## config.mk

```make
export PLATFORM = asap7
export DESIGN_NAME = scan_sequencer
export DESIGN_NICKNAME = d
export VERILOG_FILES = /design/src/rtl/scan_sequencer_pkg.sv /design/src/rtl/scan_next_sel.sv /design/src/rtl/scan_sequencer.sv
export SDC_FILE = /design/constraint.sdc
export NUM_CORES = 1
export LEC_CHECK = 0
export BUFFER_PORTS_ARGS = -buffer_cell BUFx2_ASAP7_75t_R
export CAP_MARGIN = 5
export CORE_UTILIZATION = 40
export CORNER = WC
export DETAILED_ROUTE_END_ITERATION = 7
export PLACE_DENSITY_LB_ADDON = 0.25
export RECOVER_POWER = 25
export SLEW_MARGIN = 40
export SYNTH_ARGS = -nofsm -noshare
export SYNTH_HDL_FRONTEND = slang
export SYNTH_SLANG_ARGS = --single-unit
```

## constraint.sdc

```tcl
# times in ps, capacitances in fF
create_clock -name clk -period 1070 [get_ports clk]
set_input_delay 53.5 -clock clk [delete_from_list [all_inputs] [get_ports clk]]
set_output_delay 53.5 -clock clk [all_outputs]
set_load 10 [all_outputs]
```

## src/rtl/scan_sequencer_pkg.sv

```systemverilog
// Shared types and constants for the scan sequencer.
// State encoding, decoder-off level and default dwell width.
package scan_sequencer_pkg;

   localparam int   DWELL_W_DEF = 8;
   localparam logic G_OFF       = 1'b1;

   typedef enum logic [2:0] {
      S_IDLE,
      S_SETUP,
      S_ACTIVE,
      S_GAP,
      S_DONE
   } state_t;

endpackage

```

## src/rtl/scan_next_sel.sv

```systemverilog
// Channel selector: next higher unskipped channel, lowest unskipped
// channel, and a wrap flag when nothing higher remains.
module scan_next_sel
   import scan_sequencer_pkg::*;
(
   input  logic [2:0] ch,
   input  logic [7:0] mask,
   output logic [2:0] nxt,
   output logic [2:0] low,
   output logic       wrap,
   output logic       none
);

   logic [2:0] hi;

   always_comb begin
      low  = 3'd0;
      none = 1'b1;
      hi   = 3'd0;
      wrap = 1'b1;
      // descending scans leave the lowest qualifying index last
      for (int i = 7; i >= 0; i--) begin
         if (!mask[i]) begin
            low  = 3'(i);
            none = 1'b0;
         end
         if (!mask[i] && (i > int'(ch))) begin
            hi   = 3'(i);
            wrap = 1'b0;
         end
      end
      nxt = wrap ? low : hi;
   end

endmodule

```

## src/rtl/scan_sequencer.sv

```systemverilog
// Channel scan sequencer driving an active-low 3-to-8 decoder with
// break-before-make gaps between channels.
module scan_sequencer
   import scan_sequencer_pkg::*;
#(
   parameter int DWELL_W = DWELL_W_DEF
) (
   input  logic               clk,
   input  logic               rst,
   input  logic               start,
   input  logic               stop,
   input  logic               cont,
   input  logic [DWELL_W-1:0] dwell,
   input  logic [7:0]         skip_mask,
   output logic               G,
   output logic               A,
   output logic               B,
   output logic               C,
   output logic               busy,
   output logic               done
);

   state_t             state;
   logic               cont_q;
   logic [DWELL_W-1:0] dwell_q;
   logic [DWELL_W-1:0] cnt;
   logic [DWELL_W-1:0] load;
   logic [7:0]         mask_q;
   logic [7:0]         sel_mask;
   logic [2:0]         ch;
   logic [2:0]         nxt;
   logic [2:0]         low;
   logic               wrap;
   logic               none;

   assign ch = {C, B, A};

   // in IDLE the first channel comes from the mask being latched now
   assign sel_mask = (state == S_IDLE) ? skip_mask : mask_q;

   // cnt holds remaining cycles after the current one; dwell 0 acts as 1
   assign load = (dwell_q == '0) ? '0 : dwell_q - DWELL_W'(1);

   scan_next_sel u_sel (
      .ch   (ch),
      .mask (sel_mask),
      .nxt  (nxt),
      .low  (low),
      .wrap (wrap),
      .none (none)
   );

   always_ff @(posedge clk or posedge rst) begin
      if (rst) begin
         state     <= S_IDLE;
         G         <= G_OFF;
         {C, B, A} <= 3'b000;
         busy      <= 1'b0;
         done      <= 1'b0;
         cnt       <= '0;
         cont_q    <= 1'b0;
         dwell_q   <= '0;
         mask_q    <= '0;
      end else begin
         done <= 1'b0;
         if (stop) begin
            state <= S_IDLE;
            G     <= G_OFF;
            busy  <= 1'b0;
         end else begin
            unique case (state)
               S_IDLE: begin
                  if (start) begin
                     cont_q    <= cont;
                     dwell_q   <= dwell;
                     mask_q    <= skip_mask;
                     {C, B, A} <= low;
                     busy      <= 1'b1;
                     state     <= S_SETUP;
                  end
               end
               S_SETUP: begin
                  if (none) begin
                     done  <= 1'b1;
                     state <= S_DONE;
                  end else begin
                     G     <= ~G_OFF;
                     cnt   <= load;
                     state <= S_ACTIVE;
                  end
               end
               S_ACTIVE: begin
                  if (cnt != '0) begin
                     cnt <= cnt - DWELL_W'(1);
                  end else begin
                     G <= G_OFF;
                     if (!wrap || cont_q) begin
                        {C, B, A} <= nxt;
                        state     <= S_GAP;
                     end else begin
                        done  <= 1'b1;
                        state <= S_DONE;
                     end
                  end
               end
               S_GAP: begin
                  G     <= ~G_OFF;
                  cnt   <= load;
                  state <= S_ACTIVE;
               end
               S_DONE: begin
                  busy  <= 1'b0;
                  state <= S_IDLE;
               end
               default: state <= S_IDLE;
            endcase
         end
      end
   end

endmodule

```

==> results.ini, run 1 <==
[sta]
period_needed_ps = 690
tightest_slew_ps = 443
drv_slew = 35
max_freq_mhz = 1450
whs_ps = 5.27
tns_ps = 0
skew_ps = 8.75
hold_violations = 0
setup_violations = 0
worst_slack_ps = 380
fin_crit_sh = 0.645
rsz0062_at_grt = no
relSlewSlack = -0.386

[yosys]
synthCells = 260
synth.avg_cell_area_um2 = 0.134
ys_types = 34
async_reset_ff_frac = 1.00
netlist_area_um2 = 34.9
yosys_register_bits = 34
yosys_warnings = 1
yosysSeqAreaShare = 0.369
synth_ff_type = DFFASRHQNx1

[setup_path]
critPathBufInv = 0
slowest_delay_ps = 166
crit_required_ps = 1124
cp-start-kind = register
arrival_ps = 744
path_class = reg2reg
cp_top_family = simple AND/OR/NAND/NOR gates
path_common_cell = OR5x1
critPathMaxFanout = 21
r2r_end = cnt[7]
critPathSlowestCell = DFFASRHQNx1
worstRegToRegCells = 7
r2r_slack_ps = 380
path_cells = NAND3x2, AOI21x1, OR5x1, OR5x1, AND5x2, OAI21x1, AO22x2
worstSetupEndpointType = register
r2r_start = state[2]

[route]
first_pass_iters = 3
drt_iter0_drc = 43
vias_per_cell = 6.51
wl_per_cell_um = 1.56
ant_nets = 0
drt_wl_total_um = 615
vias = 2557
drc = 0

[worst_hold_path]
min_to = mask_q[5]
hp-start = skip_mask[5]
hold_depth = 2
hp-class = in2reg

[placed_design]
port_buffers = 26
routabilityCongestion = 0.553
place_area_um2 = 38.9
place_ws_ps = 384
hpwlAfterDp_um = 463

[finish]
design_area_um2 = 40.5
n_fill_cell = 474
n_antenna_cell = 0
regArea_um2 = 12.9
nNetsFinal = 346
drive_above_1_share = 0.326
syn2layout_area_growth_pct = 16.0
multiInputGateArea_um2 = 19.1

[global_routing]
grt_pass1_vias = 2273
grt_use_total = 0.0612
grt_max_degree = 35
gr-total-overflow = 0
grt_pass1_wl_mm = 1.02

[floorplanning]
io_pins = 27
num_rows = 34
start_util = 0.410
die_w_um = 11.3
die_y_um = 11.3
dieArea_um2 = 129
core_area_um2 = 85.3

[power_and_ir_drop]
power_frac_clock = 0.132
comb_power_share = 0.492
p_leak_nw = 353
p_seq_frac = 0.376
p_int_mw = 0.0873
power_switching_mw = 0.0603
irDropWorstVdd_v = 0.000821
cellPowerDensity_nw_per_um2 = 3650
switching_share = 0.408

[clocking]
clock_latency_ps = 79
cts_resized = 0
cts_root_buffer = BUFx2
h-tree-depth = 2
postCtsSetupRepairBufs = 0
cts_buffers = 5
cts_buffer_depth = 2
ctsHoldBuffers = 9
cts_tree = done
cts.sinks = 34
cts.reportedPaths.clkPinSlew_ps = 47

[flow_run]
drv_cap = 0

[run_status]
violations = slew limit
outcome = complete, but fails checks

[power groups by stage]
stage | Combinational, mW | Clock (mW) | Sequential (mW)
after CTS | 0.0728 | 0.0202 | 0.0556
after floorplan | 0.0712 | 0 | 0.0508
after detailed placement | 0.0721 | 0 | 0.0565
after global placement | 0.0715 | 0 | 0.0565
after global routing | 0.0766 | 0.0208 | 0.0569
final | 0.0727 | 0.0195 | 0.0557
[routing by layer]
layer | vias to the layer above | global-route usage | routed length [um]
M3 | 146 | 0.110 | 278
M2 | 1385 | 0.153 | 256
M1 | 1006 | - | -
M7 | - | 0 | 0
M4 | 20 | 0.0215 | 64
M5 | 0 | 0.0163 | 14
M6 | 0 | 0 | 0
[synthesized netlist by cell type (all sizes together) (2+ instances only)]
master	n	area [um^2]
DFFASRHQN	34	12.9
NAND2	33	2.95
INV	27	1.18
OA21	23	2.35
BUF	16	1.66
AND3	13	1.14
AO21	13	1.14
AND2	11	0.962
AO32	11	1.28
OAI21	11	1.28
NOR2	9	0.787
OR2	8	0.700
OR3	8	0.700
AO22	7	0.991
AND4	6	0.612
AOI21	6	0.700
AND5	4	0.816
OR4	4	0.408
OA211	3	0.350
XNOR2	3	0.481
AOI22	2	0.292
OR5	2	0.233
[cells in the final DEF, fill, tap and decap left out]
| cell type | instances |
|---|---|
| AND2x2 | 11 |
| AND3x1 | 13 |
| AND4x1 | 6 |
| AND5x1 | 2 |
| AND5x2 | 2 |
| AO21x1 | 13 |
| AO22x1 | 2 |
| AO22x2 | 5 |
| AO32x1 | 11 |
| AOI211x1 | 1 |
| AOI21x1 | 6 |
| AOI221x1 | 1 |
| AOI22x1 | 2 |
| BUFx10 | 2 |
| BUFx2 | 43 |
| BUFx3 | 3 |
| DFFASRHQNx1 | 34 |
| INVx1 | 27 |
| NAND2x1 | 32 |
| NAND2x2 | 1 |
| NAND3x2 | 1 |
| NOR2x1 | 9 |
| OA211x2 | 3 |
| OA21x2 | 23 |
| OAI21x1 | 11 |
| OAI22x1 | 1 |
| OR2x2 | 8 |
| OR3x1 | 8 |
| OR4x1 | 4 |
| OR5x1 | 2 |
| TIEHIx1 | 34 |
| XNOR2x2 | 3 |
| XOR2x2 | 1 |
[per-stage QoR]
stage | std cells | power, mW | util
after global routing | 393 | 0.154 | 0.475
final | 393 | 0.148 | 0.475
after global placement | 372 | 0.128 | 0.453
after CTS | 391 | 0.149 | 0.473
after detailed placement | 375 | 0.129 | 0.457
after floorplan | 293 | 0.122 | -
[final cells by class]
type	instances	area share
clock buffer	7	0.0191
multi-input combinational	182	0.473
timing repair buffer	41	0.0749
tap	68	0.0490
sequential	34	0.318
inverter	27	0.0292
tie	34	0.0367
[logic make-up after synthesis]
group	Yosys count	share of synthesized area
flops	34	0.369
buf+inv	43	0.0814
compound gates	79	0.255
simple gates	99	0.275
xor+xnor	4	0.0184
other cells	1	0.00125
[worst max-delay path by stage]
| stage | from | depth (start not counted) | to |
|---|---|---|---|
| 2_1_floorplan | state[2] | 9 | cnt[0] |
| 3_3_place_gp | state[2] | 7 | cnt[6] |
| 3_5_place_dp | state[2] | 7 | cnt[7] |
| 4_1_cts | state[2] | 7 | cnt[7] |
| 5_1_grt | state[2] | 7 | cnt[7] |
| 6_report | state[2] | 7 | cnt[7] |
[flip-flops by register name, indices dropped and copies added (netlist names)]
signal	cells
mask_q	8
cont_q	1
done	1
G	1
B	1
A	1
state	3
busy	1
dwell_q	8
C	1
cnt	8
(Power assumes the default switching activity.)
==> inputs of run 2 (changes only) <==
clock period = 570 ps   (was 1070 ps; I/O delays follow)
==> results.ini, run 2 (synthesized netlist as in run 1, its figures left out) <==
[route]
vias_per_cell = 6.27  ; -3.7%
drt_iter0_drc = 44  ; +2.3%
vias = 2777  ; +8.6%
ant_nets = 0  ; unchanged
first_pass_iters = 3  ; unchanged
wl_per_cell_um = 1.60  ; +2.1%
drc = 0  ; unchanged
drt_wl_total_um = 708  ; +15%

[finish]
design_area_um2 = 44.4  ; +9.8%
reg_top3 = cnt (8), dwell_q (8), mask_q (8)
nNetsFinal = 395  ; +14%
syn2layout_area_growth_pct = 27.3
drive_above_1_share = 0.413  ; +0.0872
layout_commonest_cell = BUFx2
n_antenna_cell = 0  ; unchanged
mostFrequentLayoutCells = BUFx2 (78), DFFASRHQNx1 (34), TIEHIx1 (34)

[worst_hold_path]
hp-class = in2reg

[setup_path]
arrival_ps = 612  ; -132 ps
worstSetupEndpoint = state[2]
critPathMaxFanout = 7  ; -67%
path_class = reg2reg
r2r_slack_ps = 9  ; -372 ps
worstRegToRegCells = 10  ; +3
cp-start-kind = register
r2r_end = state[2]
crit_start = state[1]
crit_required_ps = 621  ; -503 ps
r2r_start = state[1]
worstSetupEndpointType = register

[global_routing]
grt_max_degree = 35  ; unchanged
grt_pass1_vias = 2470  ; +8.7%
grt_use_total = 0.0668  ; +0.00557
gr-total-overflow = 0  ; unchanged
grt_pass1_wl_mm = 1.10  ; +8.8%

[sta]
hold_violations = 0  ; unchanged
skew_ps = 9.71  ; +0.951 ps
max_freq_mhz = 1780  ; +23%
rsz0062_at_grt = yes
setup_violations = 0  ; unchanged
fin_crit_sh = 0.985  ; +0.340
relSlewSlack = -0.404  ; -0.0182
whs_ps = 6.08  ; +0.811 ps
period_needed_ps = 561  ; -128 ps
tightest_slew_ps = 449  ; +5.84 ps
drv_slew = 35  ; unchanged

[power_and_ir_drop]
p_leak_nw = 423  ; +20%
irDropWorstVdd_v = 0.00137  ; +67%
cellPowerDensity_nw_per_um2 = 6470  ; +77%

[placed_design]
routabilityCongestion = 0.589  ; +6.4%
hpwlAfterDp_um = 495  ; +6.9%
place_area_um2 = 40.0  ; +2.7%
port_buffers = 26  ; unchanged

[floorplanning]
start_util = 0.410  ; unchanged
io_pins = 27  ; unchanged
die_y_um = 11.3  ; unchanged
core_area_um2 = 85.3  ; unchanged
num_rows = 34  ; unchanged
die_w_um = 11.3  ; unchanged
dieArea_um2 = 129  ; unchanged

[clocking]
clock_latency_ps = 81  ; +2 ps
cts_buffers = 5  ; unchanged
cts.sinks = 34  ; unchanged
cts.reportedPaths.clkPinSlew_ps = 58  ; +11 ps
h-tree-depth = 2  ; unchanged
cts_tree = done
cts_root_buffer = BUFx2
cts_buffer_depth = 2  ; unchanged

[run_status]
violations = slew limit
outcome = complete, but fails checks

[flow_run]
drv_cap = 0  ; unchanged

-- run 2: changes by cell type in the layout (fill, tap and decap cells not counted), sizes merged --
cell   delta
NAND3     +1
INV       +3
BUF      +46
-- run 2: final cells by class --
class	instances	area, um^2
fill	487	40.8
sequential	34	12.9
multi-input combinational	183	19.4
timing repair buffer	89	6.93
clock inverter	3	0.248
clock buffer	5	0.365
tap	68	1.98
inverter	27	1.18
tie	34	1.49
-- run 2: worst min-delay path by stage --
| stage | start | to | cells after the start |
|---|---|---|---|
| after floorplan | stop | G | 2 |
| final | skip_mask[3] | mask_q[3] | 3 |
| after CTS | skip_mask[5] | mask_q[5] | 3 |
| after detailed placement | dwell[0] | dwell_q[0] | 2 |
| after global routing | skip_mask[3] | mask_q[3] | 3 |
| after global placement | dwell[2] | dwell_q[2] | 2 |
-- run 2: metrics by stage --
stage                     setup WS, ps  cells  power (mW)  utilization  setup TNS (ps)
final                             8.59    443       0.288        0.521               0
after global routing             -3.26    443       0.300        0.521           -6.76
after CTS                         2.41    430       0.282        0.505               0
after detailed placement         -18.3    389       0.248        0.469            -138
after global placement           -17.5    389       0.247        0.469            -121
after floorplan                   4.80    293       0.229            -               0
-- run 2: what timing repair did --
action / 4_1_cts / 5_1_grt
pin swaps: 2 / 6
hold endpoints to repair: 54 / 4
endpoints found under the setup margin: 15 / 15
hold buffers: 29 / 4
setup buffers: 4 / 8
gates resized for setup: 3 / 6
cloned: 0 / 1
-- run 2: report_power, final --
group	internal, mW	total, mW	switching, mW	leakage (nW)
combinational	0.0787	0.158	0.0786	330
clock	0.00922	0.0297	0.0205	8.60
sequential	0.0779	0.100	0.0223	84.9
total	0.166	0.288	0.121	423
-- run 2: layer usage --
metal,vias to the layer above,wire (um),global-route usage
M1,1107,-,-
M7,-,0,0
M3,142,333,0.122
M2,1506,300,0.170
M4,22,55,0.0177
M6,0,0,0
M5,0,18,0.0190
-- run 2: worst max-delay path: stages (launching register included) --
cell and delay (ps):
DFFASRHQNx1 100, BUFx3 41, NAND3x2 26, BUFx6f 36, AND2x4 30, OR5x1 77, OR5x1 87, BUFx3 39
OR2x2 37, OAI21x1 14, AND3x1 43
==> inputs of run 3 (changes only) <==
CORE_ASPECT_RATIO = 1.25   (was not set)
==> results.ini, run 3 (synthesized netlist as in run 1, its figures left out) <==
[run_status]
outcome = complete, but fails checks
violations = slew limit

[clocking]
cts.sinks = 34  ; unchanged
cts_tree = done
cts_root_buffer = BUFx2
cts.reportedPaths.clkPinSlew_ps = 54  ; -4 ps
cts_buffer_depth = 2  ; unchanged
clock_latency_ps = 79  ; -2 ps
cts_buffers = 5  ; unchanged
h-tree-depth = 2  ; unchanged

[power_and_ir_drop]
cellPowerDensity_nw_per_um2 = 6420  ; -0.81%
p_leak_nw = 408  ; -3.8%
totalPowerFinal_mw = 0.285  ; -0.91%
irDropWorstVdd_v = 0.00144  ; +5.1%

[floorplanning]
die_w_um = 10.4  ; -8.7%
dieArea_um2 = 129  ; +0.17%
die_y_um = 12.4  ; +9.7%
io_pins = 27  ; unchanged
start_util = 0.409  ; about the same
core_area_um2 = 85.3  ; about the same
num_rows = 38  ; +12%

[sta]
drv_slew = 35  ; unchanged
setup_violations = 0  ; unchanged
period_needed_ps = 567  ; +5.46 ps
fin_crit_sh = 0.995  ; +0.00957
max_freq_mhz = 1760  ; -0.96%
relSlewSlack = -0.386  ; +0.0179
skew_ps = 7.62  ; -2.09 ps
whs_ps = 10.9  ; +4.79 ps
hold_violations = 0  ; unchanged
rsz0062_at_grt = yes
tightest_slew_ps = 444  ; -5.74 ps
tns_ps = 0  ; unchanged

[finish]
multiInputGateArea_um2 = 19.4  ; +0.45%
fin_util = 0.520  ; -0.000869
post_layout_nonfiller_instances = 449  ; +1.4%
mostFrequentLayoutCells = BUFx2 (85), DFFASRHQNx1 (34), TIEHIx1 (34)
layout_commonest_cell = BUFx2
reg_top3 = cnt (8), dwell_q (8), mask_q (8)
syn2layout_area_growth_pct = 27.1  ; about the same
n_fill_cell = 478  ; -1.8%
drive_above_1_share = 0.416  ; +0.00222
regArea_um2 = 12.9  ; unchanged
n_antenna_cell = 0  ; unchanged
nNetsFinal = 393  ; -0.51%

[global_routing]
grt_max_degree = 35  ; unchanged
grt_pass1_wl_mm = 1.13  ; +2.4%
grt_pass1_vias = 2537  ; +2.7%
gr-total-overflow = 0  ; unchanged
grt_use_total = 0.0676  ; +0.000873

[route]
first_pass_iters = 3  ; unchanged
ant_nets = 0  ; unchanged
vias_per_cell = 6.13  ; -2.2%
drt_wl_total_um = 682  ; -3.7%
wl_per_cell_um = 1.52  ; -5.0%
drt_iter0_drc = 54  ; +23%
wl_m3_um = 341  ; +2.4%
drc = 0  ; unchanged
route.layer.m2.wl_um = 278  ; -7.3%
vias = 2753  ; -0.86%
dr_wl_m4_um = 40  ; -27%

[setup_path]
path_common_cell = OR5x1
critPathBufInv = 1  ; -2
crit_required_ps = 618  ; -3 ps
cp_top_family = simple AND/OR/NAND/NOR gates
critPathMaxFanout = 6  ; -1
critPathSlowestCell = DFFASRHQNx1
cp-start-kind = register
slowest_delay_ps = 127  ; +27 ps
worstSetupEndpointType = register
path_class = reg2reg
arrival_ps = 615  ; +3 ps
path_cells = BUFx3, AND3x2, AND2x2, OR5x1, OR5x1, AND5x2, OA21x2, OAI22x1

[worst_hold_path]
hp-class = in2reg

[placed_design]
port_buffers = 26  ; unchanged
routabilityCongestion = 0.570  ; -3.2%
hpwlAfterDp_um = 494  ; -0.26%
place_inst = 399  ; +2.6%

[flow_run]
drv_cap = 0  ; unchanged

==> run 3: path summary, 6_finish.rpt <==
| path | startpoint | depth (start not counted) | slack [ps] | end |
|---|---|---|---|---|
| worst max-delay path | state[0] | 8 | 3 | cnt[6] |
| worst min-delay path | skip_mask[7] | 3 | 11 | mask_q[7] |
| worst max register to register | state[0] | 8 | 3 | cnt[6] |
| worst min register to register | cnt[6] | 1 | 85 | cnt[6] |
| max in group asynchronous | rst | 3 | 318 | G |
| min in group asynchronous | rst | 3 | 88 | C |
==> run 3: layout make-up <==
class | count | area share
Clock buffer | 5 | 0.00821
Multi-Input combinational cell | 183 | 0.438
Clock inverter | 3 | 0.00558
Tie cell | 34 | 0.0335
Sequential cell | 34 | 0.290
Timing Repair Buffer | 87 | 0.148
Tap cell | 76 | 0.0499
Inverter | 27 | 0.0266
==> run 3: layer usage <==
| metal | vias up | global-route usage | part of all wire |
|---|---|---|---|
| M6 | 0 | 0 | 0 |
| M2 | 1515 | 0.155 | 0.41 |
| M1 | 1105 | - | - |
| M5 | 0 | 0.0264 | 0.032 |
| M7 | - | 0 | 0 |
| M4 | 21 | 0.0165 | 0.059 |
| M3 | 112 | 0.134 | 0.50 |
==> run 3: what timing repair did <==
item                                    in CTS  in global routing
endpoints found under the hold margin       55                  5
resized for setup                            0                  4
pin swaps                                    3                  5
setup buffers                                3                  2
endpoints found under the setup margin      10                 14
hold buffers                                30                  5
gates cloned                                 1                  1
==> run 3: tightest hold or removal path, cell delays in order <==
cell,delay [ps]
BUFx2,23
BUFx2,34
OA21x2,37
==> run 3: metrics by stage <==
stage | setup slack (ps) | instance area, um^2
after global placement | -0.923 | 40.4
after floorplan | 4.80 | 36.4
final | 3.13 | 44.4
after global routing | -12.4 | 44.4
after CTS | 3.45 | 43.6
after detailed placement | -6.74 | 40.4
==> run 3: report_power, final <==
group	internal [mW]	switching, mW
Clock	0.00921	0.0201
Sequential	0.0779	0.0218
Combinational	0.0779	0.0778
